<file path="src/rtl/branch_target_predictor_pkg.sv">
// Shared constants, opcode decode helpers for the branch target predictor.
package branch_target_predictor_pkg;

    // RV32 control-flow major opcodes (inst[6:0])
    localparam logic [6:0] OP_BRANCH = 7'b1100011;
    localparam logic [6:0] OP_JAL    = 7'b1101111;
    localparam logic [6:0] OP_JALR   = 7'b1100111;

    // 2-bit direction counter encodings: weakly taken / weakly not-taken.
    // The top derives the same values generically for any counter width.
    localparam logic [1:0] CTR_WT  = 2'b10;
    localparam logic [1:0] CTR_WNT = 2'b01;

    // True for any opcode that redirects control flow
    function automatic logic is_cf(input logic [6:0] opcode);
        return (opcode == OP_BRANCH) || (opcode == OP_JAL) || (opcode == OP_JALR);
    endfunction

    // Unconditional jumps are always taken regardless of the resolved direction
    function automatic logic is_jump(input logic [6:0] opcode);
        return (opcode == OP_JAL) || (opcode == OP_JALR);
    endfunction

endpackage

</file>
<file path="src/rtl/branch_target_predictor_if.sv">
// Fetch-lookup, execute-train and status bundle of the branch target predictor.
interface branch_target_predictor_if #(
    parameter int XLEN   = 32,
    parameter int PERF_W = 32
);
    // fetch lookup
    logic [XLEN-1:0]   if_pc;
    logic              pred_hit;
    logic              pred_taken;
    logic [XLEN-1:0]   pred_target;
    // execute training
    logic              ex_valid;
    logic [XLEN-1:0]   ex_pc;
    logic [XLEN-1:0]   ex_inst;
    logic              ex_taken;
    logic [XLEN-1:0]   ex_target;
    logic              ex_pred_taken;
    logic [XLEN-1:0]   ex_pred_target;
    logic              inv_all;
    // redirect and performance
    logic              flush;
    logic [XLEN-1:0]   redirect_pc;
    logic [PERF_W-1:0] perf_lookups;
    logic [PERF_W-1:0] perf_hits;
    logic [PERF_W-1:0] perf_mispred;

    // pipeline side driving the predictor
    modport master (
        output if_pc, ex_valid, ex_pc, ex_inst, ex_taken, ex_target,
               ex_pred_taken, ex_pred_target, inv_all,
        input  pred_hit, pred_taken, pred_target, flush, redirect_pc,
               perf_lookups, perf_hits, perf_mispred
    );

    // the predictor itself
    modport slave (
        input  if_pc, ex_valid, ex_pc, ex_inst, ex_taken, ex_target,
               ex_pred_taken, ex_pred_target, inv_all,
        output pred_hit, pred_taken, pred_target, flush, redirect_pc,
               perf_lookups, perf_hits, perf_mispred
    );
endinterface

</file>
<file path="src/rtl/branch_target_predictor_lru_ages.sv">
// True-LRU age tracker: one age per entry, ages always form a permutation of 0..ENTRIES-1.
module branch_target_predictor_lru_ages #(
    parameter int ENTRIES = 8,
    localparam int IDX_W  = $clog2(ENTRIES)
) (
    input  logic             clk,
    input  logic             RST_n,
    input  logic             i_touch_en,
    input  logic [IDX_W-1:0] i_touch_idx,
    output logic [IDX_W-1:0] o_victim_idx
);

    logic [IDX_W-1:0] w_age [ENTRIES];
    logic [IDX_W-1:0] w_old_age;

    assign w_old_age = w_age[i_touch_idx];

    for (genvar gi = 0; gi < ENTRIES; gi++) begin : g_age
        logic [IDX_W-1:0] r_age;
        assign w_age[gi] = r_age;

        // Touched entry becomes youngest; entries younger than its old age step back one
        always_ff @(posedge clk or negedge RST_n) begin
            if (!RST_n) begin
                r_age <= IDX_W'(gi);
            end else if (i_touch_en) begin
                if (i_touch_idx == IDX_W'(gi)) begin
                    r_age <= '0;
                end else if (r_age < w_old_age) begin
                    r_age <= r_age + IDX_W'(1);
                end
            end
        end
    end

    // Victim is the unique entry holding the maximum age
    always_comb begin
        o_victim_idx = '0;
        for (int i = 0; i < ENTRIES; i++) begin
            if (w_age[i] == IDX_W'(ENTRIES - 1)) begin
                o_victim_idx = IDX_W'(i);
            end
        end
    end

endmodule

</file>
<file path="src/rtl/branch_target_predictor.sv">
// Fully-associative BTB with saturating direction counters, true-LRU replacement,
// registered mispredict flush/redirect, saturating perf counters and bulk invalidate.
module branch_target_predictor
    import branch_target_predictor_pkg::*;
#(
    parameter int XLEN    = 32,
    parameter int ENTRIES = 8,
    parameter int CTR_W   = 2,
    parameter int PERF_W  = 32
) (
    input  logic                    clk,
    input  logic                    RST_n,
    branch_target_predictor_if.slave bus
);

    localparam int IDX_W = $clog2(ENTRIES);
    // Weakly-taken: MSB set, rest clear. Weakly-not-taken: MSB clear, rest set.
    localparam logic [CTR_W-1:0] W_CTR_WT  = {1'b1, {(CTR_W-1){1'b0}}};
    localparam logic [CTR_W-1:0] W_CTR_WNT = {1'b0, {(CTR_W-1){1'b1}}};

    typedef struct packed {
        logic            valid;
        logic [XLEN-1:0] tag;
        logic [XLEN-1:0] target;
        logic [CTR_W-1:0] ctr;
    } btb_entry_t;

    btb_entry_t         w_entry [ENTRIES];
    logic [ENTRIES-1:0] w_valid;
    logic [ENTRIES-1:0] w_lk_match;
    logic [ENTRIES-1:0] w_tr_match;

    logic [IDX_W-1:0]   w_lk_idx;
    logic [IDX_W-1:0]   w_tr_idx;
    logic [IDX_W-1:0]   w_free_idx;
    logic [IDX_W-1:0]   w_lru_idx;
    logic [IDX_W-1:0]   w_alloc_idx;
    logic [IDX_W-1:0]   w_touch_idx;
    logic               w_lk_hit;
    logic               w_tr_hit;
    logic               w_has_free;

    logic [6:0]         w_opcode;
    logic               w_cf;
    logic               w_taken_eff;
    logic               w_mispred;
    logic               w_train;
    logic               w_touch_en;
    logic [XLEN-1:0]    w_actual_next;
    logic [XLEN-7-1:0]  w_unused_inst_bits;

    logic               r_flush;
    logic [XLEN-1:0]    r_redirect_pc;
    logic [PERF_W-1:0]  r_perf_lookups;
    logic [PERF_W-1:0]  r_perf_hits;
    logic [PERF_W-1:0]  r_perf_mispred;

    // ---------------- execute-side decode ----------------
    assign w_opcode           = bus.ex_inst[6:0];
    assign w_unused_inst_bits = bus.ex_inst[XLEN-1:7];
    assign w_cf               = bus.ex_valid && is_cf(w_opcode);
    assign w_taken_eff        = bus.ex_taken || is_jump(w_opcode);
    assign w_actual_next      = w_taken_eff ? bus.ex_target : (bus.ex_pc + XLEN'(4));
    assign w_mispred          = w_cf && ((w_taken_eff != bus.ex_pred_taken) ||
                                         (w_taken_eff && (bus.ex_target != bus.ex_pred_target)));
    // Bulk invalidate wins over training in the same cycle
    assign w_train            = w_cf && !bus.inv_all;

    // ---------------- entry storage and tag compare ----------------
    for (genvar gi = 0; gi < ENTRIES; gi++) begin : g_entry
        btb_entry_t r_entry;

        assign w_entry[gi]    = r_entry;
        assign w_valid[gi]    = r_entry.valid;
        assign w_lk_match[gi] = r_entry.valid && (r_entry.tag == bus.if_pc);
        assign w_tr_match[gi] = r_entry.valid && (r_entry.tag == bus.ex_pc);

        // Per-entry update: invalidate, train on hit, or allocate on taken miss
        always_ff @(posedge clk or negedge RST_n) begin
            if (!RST_n) begin
                r_entry.valid  <= 1'b0;
                r_entry.tag    <= '0;
                r_entry.target <= '0;
                r_entry.ctr    <= W_CTR_WNT;
            end else if (bus.inv_all) begin
                r_entry.valid <= 1'b0;
            end else if (w_train && w_tr_hit && (w_tr_idx == IDX_W'(gi))) begin
                if (w_taken_eff) begin
                    if (r_entry.ctr != '1) begin
                        r_entry.ctr <= r_entry.ctr + CTR_W'(1);
                    end
                    r_entry.target <= bus.ex_target;
                end else if (r_entry.ctr != '0) begin
                    r_entry.ctr <= r_entry.ctr - CTR_W'(1);
                end
            end else if (w_train && !w_tr_hit && w_taken_eff && (w_alloc_idx == IDX_W'(gi))) begin
                r_entry.valid  <= 1'b1;
                r_entry.tag    <= bus.ex_pc;
                r_entry.target <= bus.ex_target;
                r_entry.ctr    <= W_CTR_WT;
            end
        end
    end

    // Encode the (at most one) matching entry for lookup and for training
    always_comb begin
        w_lk_idx = '0;
        w_tr_idx = '0;
        for (int i = 0; i < ENTRIES; i++) begin
            if (w_lk_match[i]) begin
                w_lk_idx = IDX_W'(i);
            end
            if (w_tr_match[i]) begin
                w_tr_idx = IDX_W'(i);
            end
        end
    end

    assign w_lk_hit = |w_lk_match;
    assign w_tr_hit = |w_tr_match;

    // Lowest-index invalid entry is preferred over evicting the LRU entry
    always_comb begin
        w_free_idx = '0;
        for (int i = ENTRIES - 1; i >= 0; i--) begin
            if (!w_valid[i]) begin
                w_free_idx = IDX_W'(i);
            end
        end
    end

    assign w_has_free  = ~&w_valid;
    assign w_alloc_idx = w_has_free ? w_free_idx : w_lru_idx;

    // Recency only moves on a hit train or on an allocation
    assign w_touch_en  = w_train && (w_tr_hit || w_taken_eff);
    assign w_touch_idx = w_tr_hit ? w_tr_idx : w_alloc_idx;

    branch_target_predictor_lru_ages #(
        .ENTRIES (ENTRIES)
    ) u_lru (
        .clk          (clk),
        .RST_n        (RST_n),
        .i_touch_en   (w_touch_en),
        .i_touch_idx  (w_touch_idx),
        .o_victim_idx (w_lru_idx)
    );

    // ---------------- fetch-side lookup (pre-edge state, no bypass) ----------------
    assign bus.pred_hit    = w_lk_hit;
    assign bus.pred_taken  = w_lk_hit && w_entry[w_lk_idx].ctr[CTR_W-1];
    assign bus.pred_target = w_lk_hit ? w_entry[w_lk_idx].target : (bus.if_pc + XLEN'(4));

    // Flush is a one-cycle pulse; redirect follows every resolved control-flow op
    always_ff @(posedge clk or negedge RST_n) begin
        if (!RST_n) begin
            r_flush       <= 1'b0;
            r_redirect_pc <= '0;
        end else begin
            r_flush <= w_mispred;
            if (w_cf) begin
                r_redirect_pc <= w_actual_next;
            end
        end
    end

    // Saturating performance counters
    always_ff @(posedge clk or negedge RST_n) begin
        if (!RST_n) begin
            r_perf_lookups <= '0;
            r_perf_hits    <= '0;
            r_perf_mispred <= '0;
        end else begin
            if (r_perf_lookups != '1) begin
                r_perf_lookups <= r_perf_lookups + PERF_W'(1);
            end
            if (w_lk_hit && (r_perf_hits != '1)) begin
                r_perf_hits <= r_perf_hits + PERF_W'(1);
            end
            if (w_mispred && (r_perf_mispred != '1)) begin
                r_perf_mispred <= r_perf_mispred + PERF_W'(1);
            end
        end
    end

    assign bus.flush        = r_flush;
    assign bus.redirect_pc  = r_redirect_pc;
    assign bus.perf_lookups = r_perf_lookups;
    assign bus.perf_hits    = r_perf_hits;
    assign bus.perf_mispred = r_perf_mispred;

endmodule

</file>
<file path="src/flat_wrapper.sv">
// flat-port wrapper written by rule: the top's interface ports become plain ports
module branch_target_predictor_flat import branch_target_predictor_pkg::*;
#(
    parameter int XLEN    = 32,
    parameter int ENTRIES = 8,
    parameter int CTR_W   = 2,
    parameter int PERF_W  = 32
)
  (clk, RST_n, bus_if_pc, bus_ex_valid, bus_ex_pc, bus_ex_inst, bus_ex_taken, bus_ex_target, bus_ex_pred_taken, bus_ex_pred_target, bus_inv_all, bus_pred_hit, bus_pred_taken, bus_pred_target, bus_flush, bus_redirect_pc, bus_perf_lookups, bus_perf_hits, bus_perf_mispred);
  branch_target_predictor_if #(.XLEN(XLEN), .PERF_W(PERF_W)) bus_i ();
  input  logic clk;
  input  logic RST_n;
  input wire logic [$bits(bus_i.if_pc)-1:0] bus_if_pc;
  input wire logic [$bits(bus_i.ex_valid)-1:0] bus_ex_valid;
  input wire logic [$bits(bus_i.ex_pc)-1:0] bus_ex_pc;
  input wire logic [$bits(bus_i.ex_inst)-1:0] bus_ex_inst;
  input wire logic [$bits(bus_i.ex_taken)-1:0] bus_ex_taken;
  input wire logic [$bits(bus_i.ex_target)-1:0] bus_ex_target;
  input wire logic [$bits(bus_i.ex_pred_taken)-1:0] bus_ex_pred_taken;
  input wire logic [$bits(bus_i.ex_pred_target)-1:0] bus_ex_pred_target;
  input wire logic [$bits(bus_i.inv_all)-1:0] bus_inv_all;
  output wire logic [$bits(bus_i.pred_hit)-1:0] bus_pred_hit;
  output wire logic [$bits(bus_i.pred_taken)-1:0] bus_pred_taken;
  output wire logic [$bits(bus_i.pred_target)-1:0] bus_pred_target;
  output wire logic [$bits(bus_i.flush)-1:0] bus_flush;
  output wire logic [$bits(bus_i.redirect_pc)-1:0] bus_redirect_pc;
  output wire logic [$bits(bus_i.perf_lookups)-1:0] bus_perf_lookups;
  output wire logic [$bits(bus_i.perf_hits)-1:0] bus_perf_hits;
  output wire logic [$bits(bus_i.perf_mispred)-1:0] bus_perf_mispred;
  assign bus_i.if_pc = bus_if_pc;
  assign bus_i.ex_valid = bus_ex_valid;
  assign bus_i.ex_pc = bus_ex_pc;
  assign bus_i.ex_inst = bus_ex_inst;
  assign bus_i.ex_taken = bus_ex_taken;
  assign bus_i.ex_target = bus_ex_target;
  assign bus_i.ex_pred_taken = bus_ex_pred_taken;
  assign bus_i.ex_pred_target = bus_ex_pred_target;
  assign bus_i.inv_all = bus_inv_all;
  assign bus_pred_hit = bus_i.pred_hit;
  assign bus_pred_taken = bus_i.pred_taken;
  assign bus_pred_target = bus_i.pred_target;
  assign bus_flush = bus_i.flush;
  assign bus_redirect_pc = bus_i.redirect_pc;
  assign bus_perf_lookups = bus_i.perf_lookups;
  assign bus_perf_hits = bus_i.perf_hits;
  assign bus_perf_mispred = bus_i.perf_mispred;
  branch_target_predictor #(.XLEN(XLEN), .ENTRIES(ENTRIES), .CTR_W(CTR_W), .PERF_W(PERF_W)) u_core (.clk(clk), .RST_n(RST_n), .bus(bus_i));
endmodule
</file>
<file path="config.mk">
export PLATFORM = ihp-sg13g2
export DESIGN_NAME = branch_target_predictor_flat
export DESIGN_NICKNAME = d
export VERILOG_FILES = /design/src/rtl/branch_target_predictor_pkg.sv /design/src/rtl/branch_target_predictor_if.sv /design/src/rtl/branch_target_predictor_lru_ages.sv /design/src/rtl/branch_target_predictor.sv /design/src/flat_wrapper.sv
export SDC_FILE = /design/constraint.sdc
export NUM_CORES = 2
export LEC_CHECK = 0
export ABC_AREA = 0
export BUFFER_PORTS_ARGS = -buffer_cell sg13g2_buf_4
export CAP_MARGIN = 30
export CORE_MARGIN = 20
export CORE_UTILIZATION = 50
export DETAILED_ROUTE_END_ITERATION = 12
export GPL_TIMING_DRIVEN = 0
export PLACE_DENSITY = 0.7
export RECOVER_POWER = 25
export SLEW_MARGIN = 5
export SYNTH_ARGS = -nofsm -noshare
export SYNTH_HDL_FRONTEND = slang
export SYNTH_HIERARCHICAL = 1
export SYNTH_SLANG_ARGS = --single-unit
export TNS_END_PERCENT = 5
</file>
<file path="constraint.sdc">
create_clock -name clk -period 7.8 [get_ports clk]
set_clock_uncertainty 0.05 [all_clocks]
set_input_delay 1.17 -clock clk [delete_from_list [all_inputs] [get_ports clk]]
set_output_delay 1.17 -clock clk [all_outputs]
set_load 0.05 [all_outputs]
</file>
==> After elaboration in Yosys (flattened, before gate mapping) <==
Index checks and enable logic that the tools add are counted.
{ "word_totals": {"ff_bits": 689, "input_bits": 166, "output_inout_bits": 163} }
{ "classes": {"add_sub_neg": 29, "order_cmp": 10, "n_eq_ne": 92, "n_mux": 112, "bitwise_logic": 11, "reduce_logical": 129} }
{ "ops": {"columns": ["op", "count"], "rows": [
  ["two-way mux 67 bit", 8],
  ["== test 32 bit", 16],
  ["two-way mux 34 bit", 10],
  ["two-way mux 33 bit", 8],
  ["binary-select mux 67 bit (select 3 bit)", 1],
  ["two-way mux 3 bit", 42],
  ["adder 32 x 1 -> 32 bit (second input constant)", 3],
  ["two-way mux 32 bit", 3],
  ["!= test 32 bit (second input constant)", 3],
  ["adder 32 x 3 -> 32 bit (second input constant)", 2],
  ["nonzero test 2 bit", 32],
  ["== test 3 bit (second input constant)", 19],
  ["two-way mux 2 bit", 28],
  ["AND reduction 3 bit", 16],
  ["logical AND 1 bit", 43],
  ["!= test 2 bit (second input constant)", 16],
  ["!= test 32 bit", 1],
  ["AND reduction 2 bit", 16],
  ["AND reduction 4 bit", 8],
  ["adder 3 x 1 -> 3 bit (second input constant)", 8],
  ["less-than comparator 3 bit", 8],
  ["!= test 3 x 2 -> 1 bit (second input constant)", 8],
  ["!= test 3 bit (second input constant)", 8],
  ["== test 7 bit (second input constant)", 3],
  ["other kinds (16)", 73]
]} }

==> Logic depth before layout (Yosys ltp) <==
{ "logic_depth": {"ltp_word": 17, "mapped_depth": 23, "mapped_depth_nobuf": 20} }

==> Modules after synthesis <==
Netlist, hierarchy kept.
{ "by_module_without_submodules": {"columns": ["module", "instances", "cells_per_inst", "area_each_um2", "seq_area_each_um2"], "rows": [
  ["branch_target_predictor", 1, 3949, 72748.6, 32577.6],
  ["branch_target_predictor_lru_ages", 1, 321, 4130.8, 1175.7]
]} }

==> Worst setup path before layout <==
No wires, ideal clock.
{ "synth_timing": {"path_type": "input -> output", "start": "input port bus_if_pc[14]", "end": "output port bus_pred_target[21]", "arrival_time_ns": 3.157, "required_time_ns": 6.580, "slack_ns": 3.423, "cell_stages": 14, "path_buffers": 5, "cell_sequence": "buf_4 xor2_1 nor4_1 nand4_1 or4_1 buf_1 a221oi_1 buf_2 or2_1 buf_8 buf_4 mux2_1 a221oi_1 nand3_1"} }
{ "synth_via": {"elab_chain_cells": 14, "elab_cells_between_ends": 30, "cone_classes": "add/sub (1); eq/ne (8); mux (11); bitwise (1); reduce/logical (9)"} }
{ "synth_rtl": {"columns": ["item", "line_no", "text"], "rows": [
  ["from (decl)", "flat_wrapper.sv:13", "input wire logic [$bits(bus_i.if_pc)-1:0] bus_if_pc;"],
  ["== test 32 bit", "branch_target_predictor.sv:75", "assign w_lk_match[gi] = r_entry.valid && (r_entry.tag == bus.if_pc);"],
  ["logical AND 1 bit", "branch_target_predictor.sv:75", null],
  ["two-way mux 1 bit", "branch_target_predictor.sv:110", "if (w_lk_match[i]) begin"],
  ["two-way mux 2 bit (2 in series)", "branch_target_predictor.sv:110", null],
  ["two-way mux 3 bit (4 in series)", "branch_target_predictor.sv:110", null],
  ["NOT 3 -> 4 bit (not written as such)", "branch_target_predictor.sv:152", "assign bus.pred_target = w_lk_hit ? w_entry[w_lk_idx].target : (bus.if_pc + XLEN'(4));"],
  ["binary-select mux 67 bit (select 3 bit)", "branch_target_predictor.sv:152", null],
  ["two-way mux 34 bit (2 in series)", null, null],
  ["two-way mux 32 bit (*)", "branch_target_predictor.sv:152", null],
  ["to (decl)", "flat_wrapper.sv:24", "output wire logic [$bits(bus_i.pred_target)-1:0] bus_pred_target;"]
]} }
Mark *: on every way between the ends. The rest lies on a longest branch, timed or not. The select of a mux whose other input is x is not followed.

==> Final worst setup path <==
{ "layout_timing": {"start": "input port bus_if_pc[4]", "end": "output port bus_pred_target[2]"} }
The elaborated chain is that of the path after synthesis.

==> summary.txt <==
Outcome
  • Status: complete, but fails checks
  • Failing checks: fanout limit

Cells and area
  • Area of the multi-input gates: 36900 sq um
  • Filler cells: 7942
  • Register Area: 33800 sq um
  • Nets: 5161
  • Area added between synthesis and finish: 13.9%
  • # diodes: 0
  • Non-filler cells, final: 5004
  • Share of cells above drive strength 1: 10.9%

Timing
  • RSZ-0062 raised after global routing: false
  • Slew @ Worst Pin: 0.948 ns
  • Pins Over Slew Limit: 0
  • WHS: 0.230 ns
  • Final Hold Viols: 0
  • Fin crit period: 6.45 ns
  • Setup TNS: 0 ns
  • Max-fanout violation count: 1
  • Max_slew headroom: 62.2%
  • Period utilization: 82.7%
  • Max Freq: 155 MHz
  • Final Setup Violations: 0

Clocking
  • Worst-path clk slew: 0.02 ns
  • # hold bufs at CTS: 0
  • Number of setup buffers added after CTS: 0
  • H-tree levels: 4
  • Root Driver: buf_16
  • Cts bufs inserted: 104
  • TritonCTS clock tree: built
  • Post-CTS sizing: 0
  • Max Buffers Root-to-Sink: 3
  • Clock Latency Late Sink: 0.36 ns
  • CTS sink cnt: 689

Pwr
  • Gate power share: 8.0%
  • PD cells: 101 nW/um^2
  • Flop pwr share: 55.1%
  • Pint: 7.18 mW
  • Clock Power Share: 36.8%
  • Net Sw Power: 1.65 mW
  • Pleak: 4650 nW
  • Switching Share: 18.7%
  • Worst vdd rail ir drop: 2.49 mV

Floorplanning
  • Number of core rows: 103
  • Die X: 432 um
  • Core area: 152000 sq um
  • Well-Tap Cells: 0
  • DIE AREA: 187000 sq um
  • I/O pin cnt: 329
  • Die extent in y: 432 um
  • Starting Density: 50.4%

Worst setup path
  • Critical path arrival: 5.23 ns
  • CP max FO: 8
  • Most used cell, CP: buf_4
  • Worst Reg-to-Reg Cells: 22
  • Crit path cell chain: buf_4, buf_4, buf_1, xnor2_1, nand4_1, nor3_1, nand4_1, a221oi_1, buf_2, or2_1, buf_8, buf_8, buf_1, nor2_1, buf_4, buf_1, a22oi_1, nand3_1, buf_4
  • Startpoint types: input port
  • Critical path required time: 6.58 ns
  • Kind of critical path: in2out
  • R2R setup slack: 3.67 ns
  • Slowest cell on crit path: a221oi_1
  • CP peak stage delay: 0.50 ns
  • RR Endpoint: u_core/u_lru/g_age[7].r_age[0]
  • Reg-to-Reg Start: u_core/g_entry[2].r_entry[66]
  • Element type at the critical path end: primary output

Global route
  • GRT Overall Usage: 17.2%
  • Overflow after GRT: 0
  • Largest net degree at the start of global routing: 17
  • Global-route wire length before repair: 347000 um
  • Number of global-route vias before repair: 37.3k
  • Initial antenna violation count: 1

Logic synthesis
  • Main combinational cell family by area after synthesis: simple AND/OR/NAND/NOR gates
  • Post-Syn Area: 76900 sq um
  • Xor/xnor share of the synthesized area: 12.6%
  • Complex-gate fraction of the synthesized area: 6.05%
  • Largest cells by area after synthesis: dfrbpq_1 (44%), mux2_1 (13%), xor2_1 (6.7%)
  • Synthesized Nets: 4436
  • Seq/Total Area, Yosys: 43.9%
  • Seq cells post-synth: 689
  • Mapped Avg Cell Area: 18.0 sq um
  • Post-synth top cells: dfrbpq_1 (689), mux2_1 (535), xor2_1 (353), xnor2_1 (313), nand2_1 (275)
  • Cell accounting for the most synthesized area: dfrbpq_1
  • Unique cell type count in the Yosys netlist: 38
  • Yosys warnings: 5
  • Top-count cell post-synth: dfrbpq_1
  • Cell count after synthesis: 4270
  • Simple-gate share of the synthesized area: 16.7%
  • Synth top area share: 43.9%
  • Ys flop type: dfrbpq_1
  • Multiplexer area fraction after synthesis: 12.7%

Worst hold path
  • Worst hold path class: reg2reg
  • Min-Delay Startpoint: u_core/bus.redirect_pc[13]
  • Hold Path Depth: 2
  • Hold EP: u_core/bus.redirect_pc[13]

Place
  • Port buffer count: 233
  • Post-DP HPWL: 202000 um
  • Post-Place Cells: 4889
  • Final GP Congestion: 0.612

Detailed routing
  • Via density: 7.68
  • Total DRC errors in the routed layout: 0
  • Antenna Nets Post-Route: 0
  • Initial DRC Count: 3806
  • Drt wl/cell: 51.1 um
  • Drt total wl: 256000 um
  • Router iterations before antenna repair: 6
  • Via count: 38.4k

Run
  • Max cap viols: 0
-- power groups by stage --
stage / logic (mW) / clock network, mW / registers [mW]
global route: 0.731 / 3.36 / 4.87
floorplan: 0.300 / 0 / 4.95
finish: 0.709 / 3.26 / 4.87
global placement: 0.631 / 0 / 4.98
detailed placement: 0.694 / 0 / 4.91
CTS: 0.697 / 3.23 / 4.87
-- placed cells by master, fill, tap and decap left out, drive strengths merged, types with 25 or more instances in the layout --
master / instances
nand3: 174
inv: 110
and4: 26
xnor2: 313
a22oi: 107
mux2: 535
nor3: 84
a21oi: 85
or4: 28
nor4: 161
nand2b: 73
a21o: 31
and3: 25
nor2: 127
o21ai: 177
nand2: 277
nand3b: 56
xor2: 353
dfrbpq: 689
a221oi: 49
buf: 1209
nand4: 170
and2: 77
nor2b: 34
-- sequential cells by signal, indices dropped and copies added, names as in the netlist --
register,flops
u_core/g_entry.r_entry,536
u_core/bus.perf_hits,32
u_core/bus.perf_lookups,32
u_core/bus.perf_mispred,32
u_core/bus.redirect_pc,32
u_core/u_lru/g_age.r_age,24
u_core/bus.flush,1
-- cells by family (layout without fill, tap and decap cells) --
family / after synthesis / after routing
muxes: 537 / 537
xor gates and xnor gates: 666 / 666
buffers and inverters: 585 / 1319
DFF: 689 / 689
AOI/OAI and AO/OA: 449 / 449
and+or+nand+nor: 1344 / 1344
-- final cells by class --
class	count	share of cell area, %
clock inverters	1	0.00622
plain buffers	476	6.40
inverters	109	0.680
clock buffers	114	5.91
repair buffers	619	6.28
multi-input cells	2996	42.2
flip-flops and latches	689	38.5
-- how the worst max path moves through the flow --
stage	endpoint	depth (start not counted)	start	slack [ns]
CTS	bus_pred_target[7]	21	bus_if_pc[20]	1.49
global route	bus_pred_target[7]	21	bus_if_pc[20]	1.23
global placement	u_core/g_entry[5].r_entry[17]	1	RST_n	1.40
floorplan	bus_pred_target[21]	14	bus_if_pc[14]	3.42
detailed placement	bus_pred_target[7]	21	bus_if_pc[20]	1.49
finish	bus_pred_target[2]	19	bus_if_pc[4]	1.35
-- stage by stage --
stage                     total power [mW]  setup slack (ns)  utilization (%)  instance area (sq um)
final                                 8.84              1.35             57.4                  87600
after global routing                  8.97              1.23             57.4                  87600
after CTS                             8.80              1.49             57.9                  88200
after detailed placement              5.60              1.49             54.5                  83100
after global placement                5.61              1.40             52.6                  80300
after floorplan                       5.25              3.42                -                  76900
-- layer usage --
layer / global-route usage [%] / part of all wire (%) / wire [um] / vias to the layer above
Metal1: - / - / - / 16900
Metal2: 35.5 / 39 / 101000 / 18500
Metal3: 28.7 / 46 / 117000 / 2762
Metal4: 4.60 / 13 / 32100 / 327
Metal5: 0.906 / 2.2 / 5700 / -
-- worst max-delay path, delay by kind of cell --
kind | cells | cell delay, ns
simple gates | 6 | 1.33
buf+inv | 10 | 1.83
compound gates | 2 | 0.70
xor+xnor | 1 | 0.20
(Power assumes the default switching activity.)
